==> src/rtl/matrix_scan_ctrl.sv <==
// Row-pair scan controller for an RGB LED matrix: fetches pixel pairs from the framebuffer,
// shifts them out with OCLK, then blanks, latches and displays each row pair in turn.
module matrix_scan_ctrl #(
  parameter int unsigned COLS      = 32,
  parameter int unsigned ROW_PAIRS = 16,
  parameter int unsigned CLK_DIV   = 4,
  parameter int unsigned BLANK_CYC = 2,
  parameter int unsigned ON_CYC    = 64
) (
  input  logic                                         clk,
  input  logic                                         reset,
  input  logic                                         enable,
  output logic [$clog2(ROW_PAIRS)+$clog2(COLS)-1:0]    pix_addr,
  input  logic [2:0]                                   pix_top,
  input  logic [2:0]                                   pix_bot,
  output logic                                         r1,
  output logic                                         g1,
  output logic                                         b1,
  output logic                                         r2,
  output logic                                         g2,
  output logic                                         b2,
  output logic                                         A,
  output logic                                         B,
  output logic                                         C,
  output logic                                         D,
  output logic                                         LAT,
  output logic                                         OEN,
  output logic                                         OCLK,
  output logic                                         frame_done
);

  localparam int unsigned RowW     = $clog2(ROW_PAIRS);
  localparam int unsigned ColW     = $clog2(COLS);
  localparam int unsigned ShiftCyc = 2 * CLK_DIV;
  localparam int unsigned CntMax0  = (ShiftCyc > BLANK_CYC) ? ShiftCyc : BLANK_CYC;
  localparam int unsigned CntMax   = (CntMax0 > ON_CYC) ? CntMax0 : ON_CYC;
  localparam int unsigned CntW     = $clog2(CntMax + 1);

  typedef enum logic [2:0] {StIdle, StShift, StBlank, StLatch, StDisplay} state_e;

  state_e              state_q, state_d;
  logic [RowW-1:0]     row_q, row_d;
  logic [ColW-1:0]     col_q, col_d;
  logic [CntW-1:0]     cnt_q, cnt_d;
  logic [RowW+ColW-1:0] addr_q, addr_d;
  logic [5:0]          rgb_q, rgb_d;
  logic [3:0]          abcd_q, abcd_d;
  logic                lat_q, lat_d;
  logic                oen_q, oen_d;
  logic                oclk_q, oclk_d;
  logic                fd_q, fd_d;

  always_comb begin
    state_d = state_q;
    row_d   = row_q;
    col_d   = col_q;
    cnt_d   = cnt_q;
    addr_d  = addr_q;
    rgb_d   = rgb_q;
    abcd_d  = abcd_q;
    lat_d   = 1'b0;
    oen_d   = oen_q;
    oclk_d  = 1'b0;
    fd_d    = 1'b0;

    unique case (state_q)
      StIdle: begin
        if (enable) begin
          state_d = StShift;
          col_d   = '0;
          cnt_d   = '0;
        end
      end
      StShift: begin
        // Framebuffer data for this column is valid in the cycle after the address.
        if (cnt_q == CntW'(1)) rgb_d = {pix_top, pix_bot};
        if (cnt_q == CntW'(ShiftCyc - 1)) begin
          cnt_d = '0;
          if (col_q == ColW'(COLS - 1)) begin
            col_d   = '0;
            state_d = StBlank;
          end else begin
            col_d = col_q + ColW'(1);
          end
        end else begin
          cnt_d = cnt_q + CntW'(1);
        end
      end
      StBlank: begin
        if (cnt_q == CntW'(BLANK_CYC - 1)) begin
          cnt_d   = '0;
          state_d = StLatch;
        end else begin
          cnt_d = cnt_q + CntW'(1);
        end
      end
      StLatch: begin
        row_d   = row_q + RowW'(1);
        cnt_d   = '0;
        state_d = StDisplay;
      end
      StDisplay: begin
        if (cnt_q == CntW'(ON_CYC - 1)) begin
          cnt_d   = '0;
          col_d   = '0;
          state_d = enable ? StShift : StIdle;
        end else begin
          cnt_d = cnt_q + CntW'(1);
        end
      end
      default: state_d = StIdle;
    endcase

    // Outputs are registered, so they are decoded from the state being entered.
    case (state_d)
      StShift: begin
        addr_d = {row_d, col_d};
        oclk_d = (cnt_d >= CntW'(CLK_DIV));
        oen_d  = oen_q;
      end
      StLatch: begin
        lat_d  = 1'b1;
        oen_d  = 1'b1;
        abcd_d = 4'(row_q);
        fd_d   = (row_q == RowW'(ROW_PAIRS - 1));
      end
      StDisplay: oen_d = 1'b0;
      default:   oen_d = 1'b1;
    endcase
  end

  always_ff @(posedge clk or negedge reset) begin
    if (!reset) begin
      state_q <= StIdle;
      row_q   <= '0;
      col_q   <= '0;
      cnt_q   <= '0;
      addr_q  <= '0;
      rgb_q   <= '0;
      abcd_q  <= '0;
      lat_q   <= 1'b0;
      oen_q   <= 1'b1;
      oclk_q  <= 1'b0;
      fd_q    <= 1'b0;
    end else begin
      state_q <= state_d;
      row_q   <= row_d;
      col_q   <= col_d;
      cnt_q   <= cnt_d;
      addr_q  <= addr_d;
      rgb_q   <= rgb_d;
      abcd_q  <= abcd_d;
      lat_q   <= lat_d;
      oen_q   <= oen_d;
      oclk_q  <= oclk_d;
      fd_q    <= fd_d;
    end
  end

  assign pix_addr               = addr_q;
  assign {r1, g1, b1, r2, g2, b2} = rgb_q;
  assign {D, C, B, A}           = abcd_q;
  assign LAT                    = lat_q;
  assign OEN                    = oen_q;
  assign OCLK                   = oclk_q;
  assign frame_done             = fd_q;

endmodule
==> config.mk <==
export PLATFORM = asap7
export DESIGN_NAME = matrix_scan_ctrl
export DESIGN_NICKNAME = d
export VERILOG_FILES = /design/src/rtl/matrix_scan_ctrl.sv
export SDC_FILE = /design/constraint.sdc
export NUM_CORES = 1
export LEC_CHECK = 0
export ABC_AREA = 1
export ABC_CLOCK_PERIOD_IN_PS = 280
export BUFFER_PORTS_ARGS = -buffer_cell BUFx2_ASAP7_75t_R
export CAP_MARGIN = 20
export CORE_MARGIN = 1
export CORE_UTILIZATION = 45
export CORNER = TC
export CTS_CLUSTER_DIAMETER = 10
export CTS_CLUSTER_SIZE = 40
export DETAILED_ROUTE_END_ITERATION = 6
export PLACE_DENSITY_LB_ADDON = 0.2
export SYNTH_ARGS = -nofsm -noshare
export SYNTH_HDL_FRONTEND = slang
export SYNTH_SLANG_ARGS = --single-unit
==> constraint.sdc <==
# times in ps, capacitances in fF
create_clock -name clk -period 280 [get_ports clk]
set_clock_uncertainty 10 [all_clocks]
set_input_delay 42 -clock clk [delete_from_list [all_inputs] [get_ports clk]]
set_output_delay 42 -clock clk [all_outputs]
set_load 2 [all_outputs]
Yosys cells after proc, flatten, opt, wreduce, memory -nomap -nowiden
Cells that the tools add are included.
{ "totals": {"reg_bits": 42, "inputBits": 9, "output_inout_bits": 23, "word_cells": 51} }
{ "op_classes": {"n_addsub": 3, "n_lt_le_gt_ge": 1, "n_eq_ne": 12, "n_mux": 22, "reduce_logical": 2} }
{ "ops": {"columns": ["operator", "count"], "rows": [
  ["7-bit case mux with 5 select lines", 1],
  ["7-bit 2-to-1 mux", 4],
  ["5-bit 2-to-1 mux", 4],
  ["3-bit 2-to-1 mux", 5],
  ["3-bit case mux with 5 select lines", 1],
  ["5-bit case mux with 3 select lines", 1],
  ["3-bit by 2-bit equality test with 1-bit output, second input constant", 3],
  ["7-bit by 1-bit adder with 7-bit output, second input constant", 1],
  ["7-bit by 1-bit equality test with 1-bit output, second input constant", 1],
  ["7-bit by 3-bit equality test with 1-bit output, second input constant", 1],
  ["7-bit by 6-bit equality test with 1-bit output, second input constant", 1],
  ["7-bit by 3-bit greater-or-equal comparator with 1-bit output, second input constant", 1],
  ["3-bit by 1-bit equality test with 1-bit output, second input constant", 2],
  ["3-bit equality test, second input constant", 2],
  ["5-bit by 1-bit adder with 5-bit output, second input constant", 1],
  ["5-bit equality test, second input constant", 1],
  ["4-bit by 1-bit adder with 4-bit output, second input constant", 1],
  ["4-bit equality test, second input constant", 1],
  ["1-bit 2-to-1 mux", 4],
  ["4-bit 2-to-1 mux", 1],
  ["3-bit zero test", 1],
  ["1-bit case mux with 2 select lines", 1],
  ["2-bit AND reduction", 1]
]} }

Longest topological paths before layout
Gate-level depths: netlist (run 1).
{ "depth": {"depth_word": 6, "mapped_depth": 13} }

Least setup slack after synthesis (run 1)
OpenSTA, ideal clock, no wires.
{ "synth_path": {"kind": "reg2reg", "startpoint": "register state_q[2]", "endpoint": "register oen_q, in the netlist OEN", "arrival_ps": 278.5, "path_slack_ps": -29.8, "stages_incl_launch_ff": 11, "path_buffers": 1, "period_less_slack_ps": 309.8, "path_cell_list": "DFFASRHQNx1 > NAND2x1 > NOR2x1 > NAND2x1 > NAND2x1 > NOR2x1 > NAND2x1 > OAI21x1 > BUFx6f > NOR2x1 > NOR2x1"} }
{ "synth_between": {"elab_chain_cells": 5, "word_cells_on_any_way": 14, "classes_between": "6 x eq/ne; 7 x mux; 1 x reduce/logical"} }
{ "synth_lines": {"columns": ["element", "line", "rtl"], "rows": [
  ["start: declaration", "41", "state_e state_q, state_d;"],
  ["start signal: assignment", "134", "state_q <= StIdle;"],
  ["start signal: assignment", "146", "state_q <= state_d;"],
  ["3-bit 2-to-1 mux", "79", "if (col_q == ColW'(COLS - 1)) begin"],
  ["3-bit 2-to-1 mux", "77", "if (cnt_q == CntW'(ShiftCyc - 1)) begin"],
  ["3-bit case mux with 5 select lines *", "66", "unique case (state_q)"],
  ["3-bit equality test or 3-bit by 1-bit equality test with 1-bit output (tied branches)", "115", "case (state_d)"],
  ["1-bit case mux with 2 select lines", "115", null],
  ["end signal: assignment", "154", "oen_q <= oen_d;"],
  ["end: declaration", "49", "logic oen_q, oen_d;"]
]} }
Every way passes the cells marked *; elsewhere a longest branch is shown, timed or not.
A chain may end at the register's enable or synchronous reset.

Worst setup path after layout (run 1)
{ "layout_path": {"startpoint": "register state_q[2]", "endpoint": "register addr_q[6], in the netlist pix_addr[6]"} }
{ "layout_between": {"elab_chain_cells": 4, "word_cells_on_any_way": 13, "classes_between": "5 x eq/ne; 7 x mux; 1 x reduce/logical"} }
{ "layout_lines": {"columns": ["element", "line", "rtl"], "rows": [
  ["3-bit 2-to-1 mux", "79", null],
  ["3-bit 2-to-1 mux", "77", null],
  ["3-bit case mux with 5 select lines", "66", null],
  ["3-bit by 1-bit equality test with 1-bit output", "115", null],
  ["end signal: assignment", "150", "addr_q <= addr_d;"],
  ["end: declaration", "45", "logic [RowW+ColW-1:0] addr_q, addr_d;"]
]} }
Parallel ways exist; a longest one is shown, timed or not.

==> results of run 1 <==
[metal layers]
layer,up-vias,routed length [um],part of all wire,GRT usage
M7,-,0,0,0
M6,0,0,0,0
M5,0,18,0.027,0.0205
M4,20,47,0.070,0.0187
M3,104,332,0.50,0.142
M2,1441,268,0.40,0.165
M1,1070,-,-,-
[stage by stage]
step	TNS [ps]	utilization	hold slack, ps
2_1_floorplan	-220	-	5.33
3_3_place_gp	-57.6	0.586	58.3
3_5_place_dp	-105	0.586	58.7
4_1_cts	-157	0.612	0.359
5_1_grt	-329	0.621	4.47
6_report	-185	0.621	2.78
[cell usage after synthesis]
cell type / number / area (um2)
INVx2: 1 / 0.0583
NAND2x2: 2 / 0.292
TIEHIx1: 1 / 0.0437
NAND3x1: 4 / 0.642
AO22x1: 1 / 0.131
BUFx6f: 5 / 0.729
NAND3x2: 2 / 0.583
XOR2x2: 8 / 1.28
AND2x2: 5 / 0.437
DFFASRHQNx1: 42 / 15.9
AOI21x1: 27 / 3.15
NOR2x1: 44 / 3.85
BUFx2: 3 / 0.219
INVx1: 55 / 2.41
AO21x1: 14 / 1.22
AND3x1: 10 / 0.875
OA21x2: 1 / 0.102
BUFx3: 1 / 0.0875
INVx3: 1 / 0.0729
NAND2x1: 27 / 2.36
NOR3x1: 3 / 0.481
OAI21x1: 10 / 1.17
OR3x1: 3 / 0.262
AO21x2: 1 / 0.102
NOR2x2: 5 / 0.729
[worst max-delay path, stage by stage, from the launching register on]
cell,delay (ps)
DFFASRHQNx1,80
NAND2x1,31
NOR2x2,24
NAND2x1,18
NAND2x1,12
NOR2x1,16
NAND2x1,13
OAI21x1,23
BUFx6f,27
NOR2x1,13
NOR2x1,11
[final timing paths]
| kind | endpoint | cells past startpoint | slack, ps | from |
|---|---|---|---|---|
| min reg2reg | rgb_q[0] | 2 | 58 | rgb_q[0] |
| max | pix_addr[6] | 10 | -18 | state_q[2] |
| max reg2reg | pix_addr[6] | 10 | -18 | state_q[2] |
| max in group asynchronous | abcd_q[2] | 3 | 174 | reset |
| min | cnt_q[1] | 2 | 3 | reset |
| min in group clk | rgb_q[4] | 4 | 16 | pix_top[1] |
[state kept, by name, indices dropped and copies added, names as in the netlist]
signal,count
pix_addr,9
cnt_q,7
rgb_q,6
col_q,5
abcd_q,4
row_q,4
state_q,3
LAT,1
OCLK,1
OEN,1
frame_done,1
[power by group through the flow]
| stage | Clock [W] | Combinational, W | Sequential, W |
|---|---|---|---|
| 6_report | 0.000100 | 0.0000167 | 0.000115 |
| 5_1_grt | 0.000107 | 0.0000180 | 0.000115 |
| 4_1_cts | 0.000103 | 0.0000155 | 0.000115 |
| 3_5_place_dp | 0 | 0.0000150 | 0.000120 |
| 3_3_place_gp | 0 | 0.0000149 | 0.000120 |
| 2_1_floorplan | 0 | 0.00000711 | 0.000120 |
[timing repair]
item                                    in CTS  in global routing
hold endpoints to repair                    27                  5
cloned                                       1                  0
setup buffers                                9                  1
endpoints found under the setup margin      17                 14
resized for setup                            4                  6
hold buffers                                 2                  5
pin swaps                                    9                  0
[area by class of cell]
type | instances | area (um2) | share of cell area
clock buffer | 6 | 0.569 | 0.0114
clock inverter | 2 | 0.190 | 0.00380
inverter | 57 | 2.55 | 0.0511
multi-input combinational | 168 | 18.4 | 0.369
sequential | 42 | 15.9 | 0.319
tap | 66 | 1.92 | 0.0385
tie | 42 | 1.84 | 0.0368
timing repair buffer | 98 | 8.51 | 0.171
[logic make-up after synthesis]
family / after synthesis / synth area share
buf+inv: 66 / 0.0960
flops: 42 / 0.428
xor+xnor: 8 / 0.0345
other cells: 1 / 0.00118
simple gates: 105 / 0.283
compound gates: 54 / 0.158
==> qor.txt, run 1 <==
unrepaired setup endpoints after global routing -> yes
effective utilization at floorplan -> 0.463
number of CTS-inserted buffers -> 5
detailed router's first-iteration violation count -> 33
count of fill cells added during filler insertion -> 440
final setup margin -> -18.3 ps
maximum level of the CTS H-tree -> 2
largest fanout on the critical path -> 5
Critical Path End Type -> flip-flop
sinks on the clock net -> 42
TritonCTS clock tree -> built
1st-pass router iterations -> 2
number of nets in the layout -> 423
cell-internal power -> 0.000158 W
cell count after synthesis -> 276
wire length of the first global-routing pass -> 1130 um
Global Route Usage Sum -> 0.0709
layout cell share with drive strength beyond 1 -> 0.342
overall die height -> 11.1 um
failing checks -> setup timing
Synth Warn # -> 1
max_slew headroom -> 0.600
Final GP Congestion -> 0.565
later-pin clock latency in the skew report -> 57 ps
placed cells -> 455
data arrival at the endpoint of the critical path -> 329 ps
final hold violation count -> 0
area growth from synthesis to final layout -> 34.2%
leakage power total -> 47.4 nW
power density over cell area -> 4650 nW/um2
maximum buffer depth of the clock tree -> 2
combinational power share -> 0.072
net switching component of the power -> 0.0000744 W
final cycle utilization of the critical path -> 1.07
worst hold-check path type -> input port to asynchronous set/reset pin
count of inserted antenna diode cells -> 0
core region area -> 80.4 um2
worst slack at placement -> -16.6 ps
number of violations of the max-capacitance limit -> 0
crit path time final -> 298 ps
IO buf count -> 31
# DRC -> 0
Placed Area -> 47.0 um2
Post-Synthesis Mean Instance Area -> 0.135 um2
data required time of the critical path -> 311 ps
number of I/O pins -> 32
worst supply voltage drop on vdd -> 1890 uV
proportion of synthesized chip area in sequential cells -> 0.428
most frequent cells in the layout -> INVx1 (54), BUFx3 (51), BUFx2 (43)
final antenna-violating net count -> 0
Total Wirelength -> 667 um
Net Sw Frac -> 0.320
overall power after layout -> 0.000232 W
post-route cell area -> 49.9 um2
count of pins over their slew limit -> 0
startpoint type of the worst setup path -> flip-flop
number of global-route vias before repair -> 2478
commonest non-fill, non-tap cell in the layout -> INVx1
Setup Crit Path Kind -> flip-flop to flip-flop
netlist area before placement -> 37.2 um2
number of placement rows -> 33
final standard cell count with taps included and fillers excluded -> 481
Clock Power Share -> 0.431
die span in x -> 11.1 um
half-perimeter wire length after detailed placement -> 509 um
grt ovf -> 0
Clock Root Buffer -> BUFx2
number of distinct library cells after synthesis -> 25
final setup violation count -> 12
number of synthesized register bits -> 42
Reg clk slew, reported paths -> 44 ps
total number of vias -> 2635
transition time at the pin with the least slew margin -> 128 ps
post-DR vias/cell -> 5.48
outcome -> complete, but fails checks
average detailed-routed wire length per instance -> 1.39 um
total die area -> 123 um2
Reg power frac -> 0.497
pin count of the biggest net entering global routing -> 29
highest attainable clock frequency -> 3350 MHz
Power figures use the tool's default switching activity.
==> run 2, diff against run 1 <==
- ABC_AREA: 1 -> not set
==> qor.txt, run 2 <==
combinational power share -> 0.071 (was 0.072)
Reg power frac -> 0.484 (was 0.497)
Synth Warn # -> 1 (unchanged)
cell-by-cell listing of the critical path -> OR5x2, BUFx3, OR4x2, OA21x2, OAI22x1, OR4x1, OA21x2 (was NAND2x1, NOR2x2, NAND2x1, NAND2x1, NOR2x1, NAND2x1, OAI21x1, BUFx6f, NOR2x1, NOR2x1)
Area contributors post-synth -> DFFASRHQNx1 (48%), AO21x1 (8.7%), INVx1 (5.2%), NAND2x1 (5.0%), OA21x2 (4.0%) (was DFFASRHQNx1 (43%), NOR2x1 (10%), AOI21x1 (8.5%), INVx1 (6.5%), NAND2x1 (6.3%))
sinks on the clock net -> 42 (unchanged)
Clock Power Share -> 0.444 (was 0.431)
commonest non-fill, non-tap cell in the layout -> BUFx3 (was INVx1)
final hold violation count -> 0 (unchanged)
number of distinct library cells after synthesis -> 34 (was 25)
transition time at the pin with the least slew margin -> 117 ps (was 128 ps)
average detailed-routed wire length per instance -> 1.48 um (was 1.39 um)
crit path time final -> 309 ps (was 298 ps)
final setup violation count -> 14 (was 12)
cell-internal power -> 0.000152 W (was 0.000158 W)
placed cells -> 399 (was 455)
net switching component of the power -> 0.0000717 W (was 0.0000744 W)
number of placement rows -> 31 (was 33)
M4 wire length -> 50 um (was 47 um)
number of I/O pins -> 32 (unchanged)
worst hold-check path type -> input port to asynchronous set/reset pin (unchanged)
post-DR vias/cell -> 6.02 (was 5.48)
worst flop-to-flop path startpoint -> cnt_q[4] (was state_q[2])
worst slack at placement -> -32.6 ps (was -16.6 ps)
area growth from synthesis to final layout -> 33.3% (was 34.2%)
detailed router's first-iteration violation count -> 63 (was 33)
final cycle utilization of the critical path -> 1.10 (was 1.07)
layout cell share with drive strength beyond 1 -> 0.390 (was 0.342)
count of fill cells added during filler insertion -> 394 (was 440)
Setup Crit Path Kind -> flip-flop to flip-flop (unchanged)
netlist area before placement -> 33.1 um2 (was 37.2 um2)
unrepaired setup endpoints after global routing -> yes (unchanged)
core region area -> 71.4 um2 (was 80.4 um2)
post-route cell area -> 44.1 um2 (was 49.9 um2)
Net Sw Frac -> 0.321 (was 0.320)
data required time of the critical path -> 310 ps (was 311 ps)
Clock Root Buffer -> BUFx2 (unchanged)
biggest area consumer among synthesized cells -> DFFASRHQNx1 (unchanged)
grt ovf -> 0 (unchanged)
reg2reg path depth -> 7 (was 10)
WL M3 -> 317 um (was 332 um)
number of global-route vias before repair -> 2366 (was 2478)
share of the synthesized area in the top cell type -> 0.481 (was 0.428)
max_slew headroom -> 0.634 (was 0.600)
register area -> 15.9 um2 (unchanged)
number of flip-flops in the largest register -> 9 (unchanged)
# DRC -> 0 (unchanged)
most frequent cells in the layout -> BUFx3 (48), BUFx2 (44), DFFASRHQNx1 (42), TIEHIx1 (42), INVx1 (38) (was INVx1 (54), BUFx3 (51), BUFx2 (43))
family with the most delay on the worst path -> simple AND/OR/NAND/NOR gates (unchanged)
final setup margin -> -28.7 ps (was -18.3 ps)
power density over cell area -> 5060 nW/um2 (was 4650 nW/um2)
top post-synthesis cells by count -> DFFASRHQNx1 (42), INVx1 (39), AO21x1 (33) (was INVx1 (55), NOR2x1 (44), DFFASRHQNx1 (42))
Critical Path End Type -> flip-flop (unchanged)
slowest stage cell on the critical path -> DFFASRHQNx1 (unchanged)
cell count after synthesis -> 235 (was 276)
effective utilization at floorplan -> 0.464 (was 0.463)
Global Route Usage Sum -> 0.0723 (was 0.0709)
Final GP Congestion -> 0.540 (was 0.565)
final standard cell count with taps included and fillers excluded -> 426 (was 481)
TritonCTS clock tree -> built (unchanged)
number of violations of the max-capacitance limit -> 0 (unchanged)
count of pins over their slew limit -> 0 (unchanged)
Total Wirelength -> 630 um (was 667 um)
Post-Synthesis Mean Instance Area -> 0.141 um2 (was 0.135 um2)
fraction of registers with async set/reset -> 1.00 (unchanged)
number of CTS-inserted buffers -> 5 (unchanged)
maximum buffer depth of the clock tree -> 2 (unchanged)
crit path buf inv count -> 1 (unchanged)
IO buf count -> 31 (unchanged)
total number of vias -> 2563 (was 2635)
worst supply voltage drop on vdd -> 2030 uV (was 1890 uV)
1st-pass router iterations -> 4 (was 2)
die span in x -> 10.6 um (was 11.1 um)
overall die height -> 10.6 um (was 11.1 um)
CP dominant cell by count -> OA21x2 (was NAND2x1)
total die area -> 112 um2 (was 123 um2)
pin count of the biggest net entering global routing -> 27 (was 29)
proportion of synthesized chip area in sequential cells -> 0.481 (was 0.428)
footprint of the multi-input gates -> 14.4 um2 (was 18.4 um2)
failing checks -> setup timing (unchanged)
Reg clk slew, reported paths -> 42 ps (was 44 ps)
minimum setup slack among reg-to-reg paths -> -29 ps (was -18 ps)
final antenna-violating net count -> 0 (unchanged)
half-perimeter wire length after detailed placement -> 465 um (was 509 um)
slowest stage delay, CP -> 77 ps (was 80 ps)
maximum level of the CTS H-tree -> 2 (unchanged)
overall power after layout -> 0.000223 W (was 0.000232 W)
number of nets in the layout -> 372 (was 423)
most repeated cell in the gate-level netlist after synthesis -> DFFASRHQNx1 (was INVx1)
startpoint type of the worst setup path -> flip-flop (unchanged)
number of synthesized register bits -> 42 (unchanged)
Placed Area -> 41.7 um2 (was 47.0 um2)
wire length of the first global-routing pass -> 1060 um (was 1130 um)
top_reg_cell synth -> DFFASRHQNx1 (unchanged)
highest attainable clock frequency -> 3240 MHz (was 3350 MHz)
leakage power total -> 43.8 nW (was 47.4 nW)
data arrival at the endpoint of the critical path -> 338 ps (was 329 ps)
largest fanout on the critical path -> 4 (was 5)
endpoint of the lowest-slack register-to-register path -> OCLK (was pix_addr[6])
outcome -> complete, but fails checks (unchanged)
wire length on M2 -> 244 um (was 268 um)
count of inserted antenna diode cells -> 0 (unchanged)
later-pin clock latency in the skew report -> 55 ps (was 57 ps)
==> run 2: changes by cell type in the layout (fill, tap and decap cells not counted), moves of 4 or more <==
| cell | delta |
|---|---|
| NAND2x2 | -5 |
| OR3x1 | +5 |
| OR4x1 | +4 |
| NAND2x1 | -5 |
| INVx1 | -16 |
| OA21x2 | +12 |
| AOI21x1 | -24 |
| NOR2x2 | -8 |
| XOR2x2 | -5 |
| OAI21x1 | -7 |
| NAND3x1 | -4 |
| AO21x1 | +18 |
| AND4x1 | +4 |
| NOR2x1 | -31 |
==> run 2: worst reg2reg max path: cells and delay by family, from the launching register on <==
kind                   cells  stage delay (ps)
buffers and inverters      1               25
and+or+nand+nor            3              125
DFF                        1               77
AOI/OAI and AO/OA          3               56
==> run 2: worst max path at each step <==
stage,slack [ps],from,endpoint,cells after the start
6_report,-29,cnt_q[4],OCLK,7
5_1_grt,-36,cnt_q[3],pix_addr[5],7
4_1_cts,-25,cnt_q[4],OCLK,7
3_5_place_dp,-33,cnt_q[3],pix_addr[1],6
3_3_place_gp,-30,cnt_q[3],pix_addr[2],6
2_1_floorplan,-51,cnt_q[0],pix_addr[2],8
==> run 2: power by group through the flow <==
stage	Clock (W)	Combinational, W	Sequential (W)
2_1_floorplan	0	0.00000649	0.000112
3_3_place_gp	0	0.0000142	0.000112
3_5_place_dp	0	0.0000143	0.000112
4_1_cts	0.000101	0.0000159	0.000108
5_1_grt	0.000105	0.0000172	0.000108
6_report	0.0000993	0.0000159	0.000108
==> run 2: kinds of logic after synthesis <==
family                    Yosys count  synth area share
AOI/OAI and AO/OA                  63             0.195
xor gates and xnor gates            4            0.0194
buffers and inverters              51            0.0938
DFF                                42             0.481
other                               1           0.00132
and+or+nand+nor                    74             0.210
==> run 2: final cells by class <==
class,instances,share of cell area
repair buffers,91,0.174
tie cells,42,0.0416
multi-input cells,142,0.326
inverters,39,0.0390
well taps,62,0.0410
clock buffers,7,0.0145
clock inverters,1,0.00231
flip-flops and latches,42,0.361
==> run 2: metal layers <==
| metal | track usage | part of all wire |
|---|---|---|
| M2 | 0.160 | 0.39 |
| M3 | 0.151 | 0.50 |
| M4 | 0.0219 | 0.079 |
| M5 | 0.0175 | 0.030 |
| M6 | 0 | 0 |
| M7 | 0 | 0 |
==> run 2: per-stage QoR <==
stage               hold WS (ps)  TNS [ps]  utilization
floorplan                   5.33      -392            -
CTS                         3.70      -245        0.616
detailed placement          56.1      -328        0.584
finish                      1.77      -282        0.618
global route                2.99      -379        0.618
global placement            55.7      -322        0.584
==> run 2: timing repair <==
| action | 4_1_cts | 5_1_grt |
|---|---|---|
| gates resized for setup | 5 | 0 |
| setup buffers | 9 | 2 |
| hold endpoints to repair | 30 | 0 |
| hold buffers | 7 | 0 |
| endpoints found under the setup margin | 15 | 21 |
| pin swaps | 13 | 2 |
| cloned | 1 | 0 |
==> run 3, diff against run 2 <==
- ABC_CLOCK_PERIOD_IN_PS: 280 -> 260
- PLACE_DENSITY: not set -> 0.73
- PLACE_DENSITY_LB_ADDON: 0.2 -> not set
- clock period: 280 -> 260 ps (I/O delays scaled with it)
==> qor.txt, run 3 (synthesis results as in run 2) <==
data required time of the critical path -> 289 ps (was 310 ps)
final antenna-violating net count -> 0 (unchanged)
WP depth -> 7 (unchanged)
data arrival at the endpoint of the critical path -> 336 ps (was 338 ps)
core region area -> 71.4 um2 (unchanged)
family with the most delay on the worst path -> simple AND/OR/NAND/NOR gates (unchanged)
# DRC -> 0 (unchanged)
highest attainable clock frequency -> 3260 MHz (was 3240 MHz)
slowest stage delay, CP -> 73 ps (was 77 ps)
crit path time final -> 307 ps (was 309 ps)
leakage power total -> 46.0 nW (was 43.8 nW)
net switching component of the power -> 0.0000842 W (was 0.0000717 W)
Post-Route Setup TNS -> -708 ps (was -282 ps)
commonest non-fill, non-tap cell in the layout -> BUFx3 (unchanged)
Clock Root Buffer -> BUFx2 (unchanged)
crit path buf inv count -> 1 (unchanged)
later-pin clock latency in the skew report -> 58 ps (was 55 ps)
slowest stage cell on the critical path -> DFFASRHQNx1 (unchanged)
worst supply voltage drop on vdd -> 1710 uV (was 2030 uV)
overall die height -> 10.6 um (unchanged)
Global Route Usage Sum -> 0.0752 (was 0.0723)
unrepaired setup endpoints after global routing -> yes (unchanged)
worst slack at placement -> -49.5 ps (was -32.6 ps)
number of placement rows -> 31 (unchanged)
count of fill cells added during filler insertion -> 360 (was 394)
most frequent cells in the layout -> BUFx3 (51), BUFx2 (49), DFFASRHQNx1 (42), TIEHIx1 (42), INVx1 (37) (was BUFx3 (48), BUFx2 (44), DFFASRHQNx1 (42), TIEHIx1 (42), INVx1 (38))
layout cell share with drive strength beyond 1 -> 0.415 (was 0.390)
average detailed-routed wire length per instance -> 1.50 um (was 1.48 um)
last element of the critical path -> pix_addr[7] (was OCLK)
number of violations of the max-capacitance limit -> 0 (unchanged)
critical path launch point -> cnt_q[4] (unchanged)
IO buf count -> 31 (unchanged)
Final GP Congestion -> 0.532 (was 0.540)
wire length of the first global-routing pass -> 1090 um (was 1060 um)
half-perimeter wire length after detailed placement -> 466 um (was 465 um)
cell-by-cell listing of the critical path -> OR5x2, OR5x1, OA21x2, BUFx3, NAND2x2, AND3x1, AO21x1 (was OR5x2, BUFx3, OR4x2, OA21x2, OAI22x1, OR4x1, OA21x2)
Net Sw Frac -> 0.361 (was 0.321)
die span in x -> 10.6 um (unchanged)
number of CTS-inserted buffers -> 5 (unchanged)
number of flip-flops in the largest register -> 9 (unchanged)
effective utilization at floorplan -> 0.464 (unchanged)
power density over cell area -> 5130 nW/um2 (was 5060 nW/um2)
sinks on the clock net -> 42 (unchanged)
worst hold margin -> 3.04 ps (was 1.77 ps)
final setup margin -> -46.8 ps (was -28.7 ps)
pin count of the biggest net entering global routing -> 23 (was 27)
max_slew headroom -> 0.669 (was 0.634)
final hold violation count -> 0 (unchanged)
minimum setup slack among reg-to-reg paths -> -47 ps (was -29 ps)
largest fanout on the critical path -> 5 (was 4)
1st-pass router iterations -> 4 (unchanged)
count of pins over their slew limit -> 0 (unchanged)
failing checks -> setup timing (unchanged)
worst hold-check path type -> input port to flip-flop (was input port to asynchronous set/reset pin)
endpoint of the lowest-slack register-to-register path -> pix_addr[7] (was OCLK)
area growth from synthesis to final layout -> 37.3% (was 33.3%)
worst flop-to-flop path startpoint -> cnt_q[4] (unchanged)
total number of vias -> 2634 (was 2563)
final cycle utilization of the critical path -> 1.18 (was 1.10)
count of inserted antenna diode cells -> 0 (unchanged)
number of global-route vias before repair -> 2414 (was 2366)
TritonCTS clock tree -> built (unchanged)
detailed router's first-iteration violation count -> 65 (was 63)
Reg clk slew, reported paths -> 44 ps (was 42 ps)
post-route cell area -> 45.5 um2 (was 44.1 um2)
Clock Power Share -> 0.419 (was 0.444)
cell-internal power -> 0.000149 W (was 0.000152 W)
Critical Path End Type -> flip-flop (unchanged)
transition time at the pin with the least slew margin -> 106 ps (was 117 ps)
Reg power frac -> 0.500 (was 0.484)
reg2reg path depth -> 7 (unchanged)
Setup Crit Path Kind -> flip-flop to flip-flop (unchanged)
post-DR vias/cell -> 6.01 (was 6.02)
Total Wirelength -> 657 um (was 630 um)
maximum buffer depth of the clock tree -> 2 (unchanged)
maximum level of the CTS H-tree -> 2 (unchanged)
startpoint type of the worst setup path -> flip-flop (unchanged)
outcome -> complete, but fails checks (unchanged)
combinational power share -> 0.081 (was 0.071)
number of I/O pins -> 32 (unchanged)
Placed Area -> 42.1 um2 (was 41.7 um2)
number of nets in the layout -> 384 (was 372)
grt ovf -> 0 (unchanged)
total die area -> 112 um2 (unchanged)
final setup violation count -> 31 (was 14)
-- run 3: cell count changes in the layout (fill, tap and decap cells not counted), sizes merged --
cell / before / now
CKINVDC: 0 / 1
BUF: 98 / 106
AND2: 9 / 11
INV: 40 / 41
-- run 3: through the flow --
step | cells | util | power [W]
6_report | 438 | 0.637 | 0.000233
2_1_floorplan | 276 | - | 0.000128
5_1_grt | 438 | 0.637 | 0.000242
3_5_place_dp | 404 | 0.590 | 0.000136
3_3_place_gp | 404 | 0.590 | 0.000136
4_1_cts | 432 | 0.629 | 0.000233
-- run 3: cell type report --
cell class / instances / area, um2 / share of cell area
timing repair buffer: 101 / 8.54 / 0.188
inverter: 39 / 1.74 / 0.0382
tie: 42 / 1.84 / 0.0404
clock buffer: 5 / 0.365 / 0.00802
tap: 62 / 1.81 / 0.0398
multi-input combinational: 144 / 14.8 / 0.325
clock inverter: 3 / 0.496 / 0.0109
sequential: 42 / 15.9 / 0.350
-- run 3: worst min-delay path, cell delays in order --
cell and delay (ps):
BUFx2 15, BUFx2 17, AO21x1 20
-- run 3: worst min path at each step --
stage	start	to	slack [ps]	cells past startpoint
3_3_place_gp	reset	rgb_q[4]	53	1
6_report	pix_bot[2]	rgb_q[2]	3	3
3_5_place_dp	reset	rgb_q[4]	53	1
5_1_grt	pix_top[1]	rgb_q[4]	0.3	3
4_1_cts	pix_bot[0]	rgb_q[0]	0.3	3
2_1_floorplan	reset	OEN	2	0
-- run 3: timing repair --
| action | 4_1_cts | 5_1_grt |
|---|---|---|
| gates cloned | 3 | 0 |
| hold buffers | 10 | 3 |
| resized for setup | 7 | 6 |
| setup buffers | 10 | 4 |
| endpoints found under the hold margin | 31 | 3 |
| setup endpoints to repair | 32 | 33 |
| pin swaps | 22 | 11 |
-- run 3: power groups by stage --
stage               Sequential (W)  Clock [W]  Combinational (W)
CTS                       0.000116  0.0000989          0.0000179
detailed placement        0.000121          0          0.0000153
global route              0.000117   0.000105          0.0000202
finish                    0.000116  0.0000978          0.0000189
floorplan                 0.000121          0         0.00000699
global placement          0.000121          0          0.0000152
-- run 3: per-layer routing --
layer / global-route usage / vias to the layer above / routed length (um)
M7: 0 / - / 0
M6: 0 / 0 / 0
M5: 0.0179 / 0 / 12
M4: 0.0245 / 16 / 66
M3: 0.154 / 151 / 331
M2: 0.170 / 1445 / 246
M1: - / 1022 / -
